--- src/rtl/and_bf_gate_pkg.sv ---
// Shared constants for the logic-gate demo cells.
// Names the four {a[0],b[0]} input combinations used by the coverage mask.
// Also provides a helper that maps operand LSBs onto a combination index.
package and_bf_gate_pkg;

  localparam int N_COMB = 4;

  localparam logic [1:0] COMB_00 = 2'd0;
  localparam logic [1:0] COMB_01 = 2'd1;
  localparam logic [1:0] COMB_10 = 2'd2;
  localparam logic [1:0] COMB_11 = 2'd3;

  // Operand A is the high bit of the index, operand B the low bit.
  function automatic logic [1:0] comb_idx(input logic a0, input logic b0);
    return {a0, b0};
  endfunction

endpackage

--- src/rtl/and_bf_gate_obs.sv ---
// Observation logic for and_bf_gate: registered copy, saturating high counter, coverage mask.
// Latency: one cycle from the sampled rising edge; asynchronous active-low reset.
// No backpressure: samples its inputs on every clock edge.
module and_bf_gate_obs
  import and_bf_gate_pkg::*;
#(
  parameter int WIDTH = 1,
  parameter int CNT_W = 16
) (
  input  logic              i_clk,
  input  logic              i_rst_n,
  input  logic              i_clr,
  input  logic [WIDTH-1:0]  i_y,
  input  logic [1:0]        i_sel,
  output logic [WIDTH-1:0]  o_y_q,
  output logic [CNT_W-1:0]  o_high_cnt,
  output logic [N_COMB-1:0] o_seen
);

  logic [WIDTH-1:0]  r_y_q;
  logic [CNT_W-1:0]  r_high_cnt;
  logic [N_COMB-1:0] r_seen;

  logic              w_hit;
  logic              w_sat;
  logic [N_COMB-1:0] w_seen_set;

  assign w_hit = |i_y;
  assign w_sat = &r_high_cnt;

  // Decode the sampled combination into a one-hot set mask; unknown index sets nothing.
  always_comb begin
    w_seen_set = '0;
    case (i_sel)
      COMB_00: w_seen_set = 4'b0001;
      COMB_01: w_seen_set = 4'b0010;
      COMB_10: w_seen_set = 4'b0100;
      COMB_11: w_seen_set = 4'b1000;
      default: w_seen_set = '0;
    endcase
  end

  // Registered copy of the AND result; clr does not touch it.
  always_ff @(posedge i_clk or negedge i_rst_n) begin
    if (!i_rst_n) begin
      r_y_q <= '0;
    end else begin
      r_y_q <= i_y;
    end
  end

  // Count edges with a non-zero result, holding at all-ones; clr wins over increment.
  always_ff @(posedge i_clk or negedge i_rst_n) begin
    if (!i_rst_n) begin
      r_high_cnt <= '0;
    end else if (i_clr) begin
      r_high_cnt <= '0;
    end else if (w_hit && !w_sat) begin
      r_high_cnt <= r_high_cnt + CNT_W'(1);
    end
  end

  // Sticky coverage of observed LSB combinations; clr wins over set.
  always_ff @(posedge i_clk or negedge i_rst_n) begin
    if (!i_rst_n) begin
      r_seen <= '0;
    end else if (i_clr) begin
      r_seen <= '0;
    end else begin
      r_seen <= r_seen | w_seen_set;
    end
  end

  assign o_y_q      = r_y_q;
  assign o_high_cnt = r_high_cnt;
  assign o_seen     = r_seen;

endmodule

--- src/rtl/and_bf_gate.sv ---
// Behavioural two-input AND gate with a clocked observation wrapper.
// Latency: y is combinational (zero cycles); y_q/high_cnt/seen one cycle.
// No backpressure; y never depends on clk, rst_n or clr so and_bf(y,a,b) works unclocked.
module and_bf_gate
  import and_bf_gate_pkg::*;
#(
  parameter int WIDTH = 1,
  parameter int CNT_W = 16
) (
  output logic [WIDTH-1:0]  y,
  input  logic [WIDTH-1:0]  a,
  input  logic [WIDTH-1:0]  b,
  input  logic              clk,
  input  logic              rst_n,
  input  logic              clr,
  output logic [WIDTH-1:0]  y_q,
  output logic [CNT_W-1:0]  high_cnt,
  output logic [N_COMB-1:0] seen
);

  logic [1:0] w_sel;

  // Pure bitwise AND; X/Z resolve with the usual 0-dominant semantics.
  always @* begin
    y = a & b;
  end

  assign w_sel = comb_idx(a[0], b[0]);

  and_bf_gate_obs #(
    .WIDTH (WIDTH),
    .CNT_W (CNT_W)
  ) u_obs (
    .i_clk      (clk),
    .i_rst_n    (rst_n),
    .i_clr      (clr),
    .i_y        (y),
    .i_sel      (w_sel),
    .o_y_q      (y_q),
    .o_high_cnt (high_cnt),
    .o_seen     (seen)
  );

endmodule

--- config.mk ---
export PLATFORM = asap7
export DESIGN_NAME = and_bf_gate
export DESIGN_NICKNAME = d
export VERILOG_FILES = /design/src/rtl/and_bf_gate_pkg.sv /design/src/rtl/and_bf_gate_obs.sv /design/src/rtl/and_bf_gate.sv
export SDC_FILE = /design/constraint.sdc
export NUM_CORES = 1
export LEC_CHECK = 0
export CAP_MARGIN = 20
export CORE_MARGIN = 1
export CORE_UTILIZATION = 65
export CORNER = BC
export DETAILED_ROUTE_END_ITERATION = 8
export DONT_BUFFER_PORTS = 1
export PLACE_DENSITY = 0.93
export SYNTH_ARGS = -nofsm -noshare
export SYNTH_HDL_FRONTEND = slang
export SYNTH_SLANG_ARGS = --single-unit
--- constraint.sdc ---
# times in ps, capacitances in fF
create_clock -name clk -period 585 [get_ports clk]
set_input_delay 29.25 -clock clk [delete_from_list [all_inputs] [get_ports clk]]
set_output_delay 29.25 -clock clk [all_outputs]
set_load 3 [all_outputs]
==> impl_metrics.env, run 1 <==
export IMPL_max_vdd_ir_drop_mv=3.02
export IMPL_grt_usage_pct=7.68
export IMPL_cts_max_path_buffers=2
export IMPL_skew_ps=3.14
export IMPL_ys_flop_type="DFFASRHQNx1"
export IMPL_power_density_mw_per_mm2=4260
export IMPL_critPathLaunchType="flop"
export IMPL_initial_core_util_pct=67.9
export IMPL_crit_arrival_ps=272
export IMPL_die_h_um=7.02
export IMPL_grt_pass1_vias=1051
export IMPL_dr_pass1_iters=4
export IMPL_core_area_sq_um=24.1
export IMPL_ctsResizeCount=0
export IMPL_wl_um=281
export IMPL_setup_violations_final=0
export IMPL_p_leak_nw=7.68
export IMPL_fin_hold_ws_ps=3.83
export IMPL_worst_pin_slew_ps=70.8
export IMPL_die_w_um=7.02
export IMPL_synth_compound_area_share_pct=21.0
export IMPL_root_buffer="BUFx2"
export IMPL_synth_top_cell_area_share_pct=48.6
export IMPL_ioPinCount=27
export IMPL_yosysMostFrequentCell="INVx1"
export IMPL_tritoncts="built"
export IMPL_portBuffers=0
export IMPL_netlist_instances=113
export IMPL_synth_xor_area_share_pct=1.96
export IMPL_wl_per_cell_um=1.62
export IMPL_synthArstFlopShare_pct=100
export IMPL_final_layout_size_suffix_gt1_share_pct=24.8
export IMPL_required_ps=608
export IMPL_antennaDiodeCount=0
export IMPL_grt_ovfl_total=0
export IMPL_crit_fanout=12
export IMPL_endpoint_kind="flop"
export IMPL_place_congestion=0.522
export IMPL_synth_area_top_cells="DFFASRHQNx1 (49%), INVx1 (6.7%), OA21x2 (6.2%), OAI21x1 (4.3%), AOI211x1 (3.2%)"
export IMPL_finalPower_uw=79.3
export IMPL_rsz0062_at_grt="no"
export IMPL_synth_distinct_cells=26
export IMPL_hpwl_um=209
export IMPL_r2r_setup_slack_ps=336
export IMPL_clkLatencyLatePin_ps=35
export IMPL_syn_to_final_growth_pct=13.5
export IMPL_drt_iter0_markers=37
export IMPL_syn_area_sq_um=16.4
export IMPL_cts_setup_buffers=0
export IMPL_cts_sinks=21
export IMPL_viasPerCell=6.35
export IMPL_grt_max_degree=22
export IMPL_synth_simple_area_share_pct=18.3
export IMPL_fillers=111
export IMPL_max_cap_violations=0
export IMPL_drc=0
export IMPL_synth_common_cells="INVx1 (25), DFFASRHQNx1 (21), OA21x2 (10)"
export IMPL_syn_avg_cell_area_sq_um=0.145
export IMPL_ant_nets=0
export IMPL_maxSlewHeadroom_pct=77.9
export IMPL_cts_buffers=3
export IMPL_post_route_period_util_pct=42.6
export IMPL_min_path_type="input port to flop"
export IMPL_outcome="complete, no violations"
export IMPL_seq_area_frac_synth_pct=48.6
export IMPL_cts_clk_slew_worst_paths_ps=27
export IMPL_fp_row_count=18
export IMPL_synth_comb_area_leader="compound AO/OA/AOI/OAI gates"
export IMPL_drv_slew=0
export IMPL_finalHoldViolCount=0
export IMPL_yosysWarnings=1
export IMPL_fin_setup_tns_ps=0
export IMPL_register_area_sq_um=7.96
export IMPL_vias=1098
export IMPL_multi_input_area_sq_um=6.77
export IMPL_synth_top_cell_by_area="DFFASRHQNx1"
export IMPL_final_nets=143
export IMPL_htreeDepth=1
export IMPL_synth_seq_cells=21
export IMPL_grt_pass1_wl_um=482
export IMPL_timing_fmax_ghz=4.01
export IMPL_fin_crit_ps=249
export IMPL_crit_type="flop to flop"
export IMPL_synth_fa_ha_area_share_pct=0
export IMPL_fp_dieArea_sq_um=49.3
-- critical path, cell delays in order (launching register included) --
cell,delay [ps]
DFFASRHQNx1,60
OR4x1,48
OR4x2,46
OAI21x1,39
OR3x1,24
AND3x1,19
-- flip-flops by register name, summed over array words and instances, names as in the netlist --
signal	count
u_obs.o_seen	4
u_obs.o_y_q	1
u_obs.o_high_cnt	16
-- power by group --
group	switching, mW	total (mW)	leakage (nW)	internal [mW]
Clock	0.0167	0.0352	0.359	0.0185
Combinational	0.00745	0.0106	5.18	0.00316
Sequential	0.000975	0.0335	2.14	0.0325
-- metal layers --
metal | share of wire (%) | wire length [um] | up-vias | GRT usage, %
M4 | 14 | 38 | 20 | 3.37
M5 | 4.6 | 13 | 0 | 3.36
M2 | 30 | 85 | 588 | 16.4
M1 | - | - | 400 | -
M6 | 0 | 0 | 0 | 0
M7 | 0 | 0 | - | 0
M3 | 51 | 143 | 90 | 14.9
-- placed cells by master, fill, tap and decap left out, drive strengths merged --
| cell | Yosys | final |
|---|---|---|
| INV | 25 | 25 |
| DFFASRHQN | 21 | 21 |
| TIEHI | 1 | 21 |
| OA21 | 10 | 10 |
| BUF | 5 | 9 |
| OAI21 | 6 | 6 |
| NOR2 | 5 | 5 |
| AND3 | 5 | 5 |
| OR4 | 5 | 5 |
| AND2 | 4 | 4 |
| AOI21 | 4 | 4 |
| OR3 | 4 | 4 |
| OR5 | 3 | 3 |
| OA211 | 3 | 3 |
| AOI211 | 3 | 3 |
| AO21 | 2 | 2 |
| XNOR2 | 2 | 2 |
| OR2 | 2 | 2 |
| NAND2 | 1 | 1 |
| NOR3 | 1 | 1 |
| AOI221 | 1 | 1 |
-- repair_timing --
| action | in CTS | in global routing |
|---|---|---|
| hold endpoints to repair | 29 | 0 |
| hold buffers | 5 | 0 |
| setup endpoints to repair | 0 | 0 |
-- path summary, 6_finish.rpt --
kind,startpoint,endpoint,cells past startpoint
max,u_obs.o_high_cnt[0]$_DFFE_PN0P_,u_obs.o_high_cnt[12]$_DFFE_PN0P_,5
min,a,u_obs.o_seen[2]$_DFF_PN0_,2
max reg2reg,u_obs.o_high_cnt[0]$_DFFE_PN0P_,u_obs.o_high_cnt[12]$_DFFE_PN0P_,5
min reg2reg,u_obs.o_high_cnt[15]$_DFFE_PN0P_,u_obs.o_high_cnt[15]$_DFFE_PN0P_,1
max in group asynchronous,rst_n,u_obs.o_high_cnt[2]$_DFFE_PN0P_,2
min in group asynchronous,rst_n,u_obs.o_high_cnt[4]$_DFFE_PN0P_,2
-- stage by stage --
step / std cells / area (sq um) / util (%) / setup WS (ps)
2_1_floorplan: 133 / 17.3 / - / 363
3_3_place_gp: 164 / 17.8 / 73.7 / 345
3_5_place_dp: 164 / 17.8 / 73.7 / 342
4_1_cts: 173 / 18.6 / 77.1 / 337
5_1_grt: 173 / 18.6 / 77.1 / 329
6_report: 173 / 18.6 / 77.1 / 336
-- final cells by class --
type                       instances  area share (%)
sequential                        21            42.8
tie                               21            4.94
multi-input combinational         61            36.4
tap                               36            5.64
clock buffer                       4            2.43
timing repair buffer               5            1.96
inverter                          25            5.88
-- kinds of logic (layout without fill, tap and decap cells) --
kind of cell,after synthesis,after routing
AOI/OAI and AO/OA,29,29
other,1,21
buffers and inverters,30,34
DFF,21,21
xor gates and xnor gates,2,2
and+or+nand+nor,30,30
Power figures use the tool's default switching activity.
==> inputs of run 2 (changes only) <==
--- a/config.mk
+++ b/config.mk
@@ -7,11 +7,11 @@
 export LEC_CHECK = 0
 export CAP_MARGIN = 20
 export CORE_MARGIN = 1
-export CORE_UTILIZATION = 65
+export CORE_UTILIZATION = 55
 export CORNER = BC
 export DETAILED_ROUTE_END_ITERATION = 8
 export DONT_BUFFER_PORTS = 1
-export PLACE_DENSITY = 0.93
+export PLACE_DENSITY = 0.85
 export SYNTH_ARGS = -nofsm -noshare
 export SYNTH_HDL_FRONTEND = slang
 export SYNTH_SLANG_ARGS = --single-unit
==> constraint.sdc (replaced) <==
# times in ps, capacitances in fF
create_clock -name clk -period 220 [get_ports clk]
set_input_delay 11 -clock clk [delete_from_list [all_inputs] [get_ports clk]]
set_output_delay 11 -clock clk [all_outputs]
set_load 3 [all_outputs]
==> impl_metrics.env, run 2 (synthesis results as in run 1) <==
export IMPL_crit_fanout=8
export IMPL_syn_to_final_growth_pct=24.1
export IMPL_largest_reg_flops=16
export IMPL_register_area_sq_um=7.96
export IMPL_clkLatencyLatePin_ps=36
export IMPL_required_ps=245
export IMPL_drv_slew=0
export IMPL_multi_input_area_sq_um=6.77
export IMPL_m2_usage_pct=14.0
export IMPL_max_cap_violations=0
export IMPL_post_route_period_util_pct=96.7
export IMPL_p_int_uw=121
export IMPL_grt_ovfl_total=0
export IMPL_drt_iter0_markers=30
export IMPL_reg2reg_from="u_obs.o_high_cnt[3]$_DFFE_PN0P_"
export IMPL_portBuffers=0
export IMPL_wl_um=299
export IMPL_die_w_um=7.46
export IMPL_crit_type="flop to flop"
export IMPL_ant_nets=0
export IMPL_timing_fmax_ghz=4.70
export IMPL_fin_cells=197
export IMPL_hpwl_um=234
export IMPL_fillers=133
export IMPL_p_clk_share_pct=36.0
export IMPL_min_path_type="input port to flop"
export IMPL_setup_violations_final=0
export IMPL_endpoint_kind="flop"
export IMPL_post_dp_cell_area_sq_um=19.2
export IMPL_initial_core_util_pct=59.2
export IMPL_r2r_end="u_obs.o_high_cnt[0]$_DFFE_PN0P_"
export IMPL_max_vdd_ir_drop_mv=4.58
export IMPL_grt_usage_pct=6.94
export IMPL_fp_dieArea_sq_um=55.6
export IMPL_worst_pin_slew_ps=65.5
export IMPL_crit_arrival_ps=238
export IMPL_wl_per_cell_um=1.52
export IMPL_switching_power_uw=72.0
export IMPL_cts_sinks=21
export IMPL_viasPerCell=5.93
export IMPL_fin_crit_ps=213
export IMPL_cp_startpoint="u_obs.o_high_cnt[3]$_DFFE_PN0P_"
export IMPL_cts_clk_slew_worst_paths_ps=29
export IMPL_cts_buffers=3
export IMPL_grt_pass1_vias=1183
export IMPL_swShare_pct=37.4
export IMPL_placedCellCount=181
export IMPL_outcome="complete, no violations"
export IMPL_fin_area_sq_um=20.3
export IMPL_m3_usage_pct=15.0
export IMPL_ioPinCount=27
export IMPL_finalHoldViolCount=0
export IMPL_reg2reg_depth=5
export IMPL_final_layout_size_suffix_gt1_share_pct=35.2
export IMPL_p_leak_nw=10.0
export IMPL_power_density_mw_per_mm2=9470
export IMPL_maxSlewHeadroom_pct=79.5
export IMPL_drc=0
export IMPL_skew_ps=3.65
export IMPL_r2r_setup_slack_ps=7
export IMPL_crit_end="u_obs.o_high_cnt[0]$_DFFE_PN0P_"
export IMPL_cts_max_path_buffers=2
export IMPL_layout_common_cells="INVx1 (25), DFFASRHQNx1 (21), TIEHIx1 (21)"
export IMPL_final_nets=165
export IMPL_vias=1169
export IMPL_fin_hold_ws_ps=2.00
export IMPL_grt_pass1_wl_um=516
export IMPL_core_area_sq_um=27.7
export IMPL_ctsResizeCount=0
export IMPL_use_m4_pct=2.17
export IMPL_root_buffer="BUFx2"
export IMPL_tritoncts="built"
export IMPL_final_common_cell="INVx1"
export IMPL_postLayoutCoreUtil_pct=73.4
export IMPL_die_h_um=7.46
export IMPL_antennaDiodeCount=0
export IMPL_p_seq_share_pct=45.7
export IMPL_htreeDepth=1
export IMPL_place_congestion=0.476
export IMPL_critPathLaunchType="flop"
export IMPL_fp_row_count=19
export IMPL_comb_power_share_pct=18.3
export IMPL_grt_max_degree=22
export IMPL_grt_busiest_layer="M3"
export IMPL_dr_pass1_iters=2
export IMPL_rsz0062_at_grt="no"
run 2: cell count changes in the layout (fill, tap and decap cells not counted), sizes merged:
cell / delta
BUF: +21
INV: +1
run 2: what timing repair did:
action / in CTS / in global routing
hold endpoints to repair: 35 / 1
hold buffers: 11 / 1
setup buffers: 0 / 0
run 2: layout make-up:
type                            instances  share of cell area [%]
Sequential cell                        21                    39.1
Inverter                               25                    5.38
Clock inverter                          1                   0.430
Multi-Input combinational cell         61                    33.3
Clock buffer                            3                    1.08
Tap cell                               38                    5.45
Timing Repair Buffer                   27                    10.8
Tie cell                               21                    4.52
run 2: worst max-delay path, stage by stage, from the launching register on:
cell	delay (ps)
DFFASRHQNx1	51
OR4x1	39
OR4x2	43
OA21x2	30
XNOR2x2	24
AND2x2	14
run 2: worst min path at each step:
stage,to,cells past startpoint,startpoint
after CTS,u_obs.o_seen[2]$_DFF_PN0_,3,a
after global routing,u_obs.o_high_cnt[4]$_DFFE_PN0P_,3,clr
after detailed placement,u_obs.o_y_q$_DFF_PN0_,0,rst_n
after floorplan,u_obs.o_high_cnt[0]$_DFFE_PN0P_,0,rst_n
after global placement,u_obs.o_seen[2]$_DFF_PN0_,0,rst_n
final,u_obs.o_high_cnt[1]$_DFFE_PN0P_,3,clr
run 2: per-layer routing:
metal	vias to the layer above	wire length [um]
M5	0	13
M1	444	-
M3	67	156
M7	-	0
M4	18	32
M6	0	0
M2	640	96
run 2: through the flow:
| stage | setup slack [ps] | power, mW | setup TNS (ps) |
|---|---|---|---|
| final | 7.16 | 0.193 | 0 |
| after global placement | 14.1 | 0.116 | 0 |
| after global routing | 3.91 | 0.197 | 0 |
| after detailed placement | 11.0 | 0.116 | 0 |
| after floorplan | -1.76 | 0.115 | -1.76 |
| after CTS | 7.33 | 0.192 | 0 |
run 2: power groups by stage:
stage	clock network, mW	logic, mW	registers, mW
after floorplan	0	0.0237	0.0916
after global placement	0	0.0250	0.0907
after detailed placement	0	0.0254	0.0908
after CTS	0.0697	0.0347	0.0880
after global routing	0.0720	0.0372	0.0882
final	0.0694	0.0352	0.0880
==> inputs of run 3 (changes only) <==
--- a/config.mk
+++ b/config.mk
@@ -11,7 +11,7 @@
 export CORNER = BC
 export DETAILED_ROUTE_END_ITERATION = 8
 export DONT_BUFFER_PORTS = 1
-export PLACE_DENSITY = 0.85
+export PLACE_DENSITY_LB_ADDON = 0.3
 export SYNTH_ARGS = -nofsm -noshare
 export SYNTH_HDL_FRONTEND = slang
 export SYNTH_SLANG_ARGS = --single-unit
==> impl_metrics.env, run 3 (synthesis results as in run 1) <==
export IMPL_final_layout_size_suffix_gt1_share_pct=34.8
export IMPL_endpoint_kind="flop"
export IMPL_comb_power_share_pct=18.1
export IMPL_outcome="complete, no violations"
export IMPL_tritoncts="built"
export IMPL_post_route_period_util_pct=97.0
export IMPL_die_w_um=7.46
export IMPL_clkLatencyLatePin_ps=36
export IMPL_slowest_delay_ps=49
export IMPL_dr_pass1_iters=2
export IMPL_cts_buffers=3
export IMPL_max_vdd_ir_drop_mv=6.21
export IMPL_ioPinCount=27
export IMPL_grt_pass1_vias=1104
export IMPL_critPathLaunchType="flop"
export IMPL_max_cap_violations=0
export IMPL_placedCellCount=180
export IMPL_initial_core_util_pct=59.2
export IMPL_p_seq_share_pct=45.8
export IMPL_viasPerCell=5.83
export IMPL_postLayoutCoreUtil_pct=73.1
export IMPL_layout_common_cells="INVx1 (25), DFFASRHQNx1 (21), TIEHIx1 (21)"
export IMPL_htreeDepth=1
export IMPL_cts_max_path_buffers=2
export IMPL_finalHoldViolCount=0
export IMPL_cts_clk_slew_worst_paths_ps=28
export IMPL_cts_sinks=21
export IMPL_r2r_setup_slack_ps=7
export IMPL_worst_pin_slew_ps=68.2
export IMPL_whs_path_depth=3
export IMPL_fin_cells=196
export IMPL_grt_max_degree=22
export IMPL_rsz0062_at_grt="no"
export IMPL_switching_power_uw=71.7
export IMPL_maxSlewHeadroom_pct=78.7
export IMPL_syn_to_final_growth_pct=23.6
export IMPL_cp_slowest_cell="DFFASRHQNx1"
export IMPL_grt_usage_pct=6.82
export IMPL_drt_iter0_markers=36
export IMPL_timing_fmax_ghz=4.69
export IMPL_min_path_type="input port to flop"
export IMPL_crit_arrival_ps=236
export IMPL_crit_type="flop to flop"
export IMPL_hold_path_startpoint="clr"
export IMPL_drc=0
export IMPL_vias=1142
export IMPL_drv_slew=0
export IMPL_largest_reg_flops=16
export IMPL_reg2reg_from="u_obs.o_high_cnt[3]$_DFFE_PN0P_"
export IMPL_dr_wl_m3_um=139
export IMPL_dr_wl_m4_um=36
export IMPL_core_area_sq_um=27.7
export IMPL_antennaDiodeCount=0
export IMPL_reg2reg_depth=6
export IMPL_p_leak_nw=9.93
export IMPL_wl_per_cell_um=1.48
export IMPL_fin_crit_ps=213
export IMPL_fp_row_count=19
export IMPL_crit_fanout=7
export IMPL_setup_violations_final=0
export IMPL_required_ps=243
export IMPL_wl_um=290
export IMPL_p_clk_share_pct=36.1
export IMPL_final_common_cell="INVx1"
export IMPL_ant_nets=0
export IMPL_skew_ps=3.32
export IMPL_whs_endpoint="u_obs.o_high_cnt[1]$_DFFE_PN0P_"
export IMPL_hpwl_um=222
export IMPL_portBuffers=0
export IMPL_wl_m2_um=100
export IMPL_preCtsSetupSlack_ps=12.1
export IMPL_final_nets=164
export IMPL_die_h_um=7.46
export IMPL_fp_dieArea_sq_um=55.6
export IMPL_setup_ws_ps=6.64
export IMPL_cp_cell_sequence="OR4x1, BUFx3, OR2x4, OR5x1, OR3x1, AOI21x1"
export IMPL_grt_pass1_wl_um=493
export IMPL_swShare_pct=37.4
export IMPL_ctsResizeCount=0
export IMPL_grt_ovfl_total=0
export IMPL_power_density_mw_per_mm2=9480
export IMPL_root_buffer="BUFx2"
export IMPL_place_congestion=0.468
export IMPL_p_int_uw=120
export IMPL_r2r_end="u_obs.o_high_cnt[13]$_DFFE_PN0P_"
==> run 3: cell types whose count changed in the layout (fill, tap and decap cells not counted), sizes merged <==
cell,before,now
BUF,30,29
==> run 3: worst max-delay path by stage <==
stage	endpoint	slack, ps	cells past startpoint	from
after floorplan	u_obs.o_high_cnt[0]$_DFFE_PN0P_	-2	7	u_obs.o_high_cnt[0]$_DFFE_PN0P_
after global placement	u_obs.o_high_cnt[5]$_DFFE_PN0P_	13	5	u_obs.o_high_cnt[7]$_DFFE_PN0P_
after detailed placement	u_obs.o_high_cnt[13]$_DFFE_PN0P_	12	6	u_obs.o_high_cnt[3]$_DFFE_PN0P_
after CTS	u_obs.o_high_cnt[13]$_DFFE_PN0P_	7	6	u_obs.o_high_cnt[3]$_DFFE_PN0P_
after global routing	u_obs.o_high_cnt[13]$_DFFE_PN0P_	2	6	u_obs.o_high_cnt[3]$_DFFE_PN0P_
final	u_obs.o_high_cnt[13]$_DFFE_PN0P_	7	6	u_obs.o_high_cnt[3]$_DFFE_PN0P_
==> run 3: cell type report <==
cell class                 count  area, sq um
sequential                    21         7.96
tie                           21        0.919
clock buffer                   3        0.219
timing repair buffer          26         2.10
inverter                      25         1.09
clock inverter                 1       0.0875
tap                           38         1.11
multi-input combinational     61         6.77
fill                         157         7.45
==> run 3: worst max-delay path, delay by kind of cell (launching register included) <==
| kind | cells | cell delay [ps] |
|---|---|---|
| simple gates | 4 | 121 |
| compound gates | 1 | 10 |
| flops | 1 | 49 |
| buf+inv | 1 | 19 |
==> run 3: timing repair <==
item	CTS	global route
endpoints found under the hold margin	35	0
hold buffers	12	0
setup endpoints to repair	0	0
setup buffers	0	0
==> run 3: per-stage QoR <==
step	power [mW]	area [sq um]	hold slack, ps	TNS (ps)
floorplan	0.115	17.3	-5.90	-1.76
global placement	0.115	19.1	-5.49	0
detailed placement	0.116	19.1	-5.45	0
CTS	0.193	20.3	1.54	0
global route	0.199	20.3	0.897	0
finish	0.192	20.3	1.84	0
==> run 3: layer usage <==
layer	GRT usage (%)	share of wire, %	vias up
M1	-	-	442
M2	14.7	34	608
M3	13.2	48	73
M4	2.61	12	19
M5	3.10	4.8	0
M6	0	0	0
M7	0	0	-
==> run 3: power by group through the flow <==
stage | clock [mW] | sequential, mW | combinational, mW
3_3_place_gp | 0 | 0.0907 | 0.0246
4_1_cts | 0.0703 | 0.0879 | 0.0346
2_1_floorplan | 0 | 0.0916 | 0.0237
3_5_place_dp | 0 | 0.0908 | 0.0249
5_1_grt | 0.0741 | 0.0881 | 0.0365
6_report | 0.0694 | 0.0879 | 0.0346
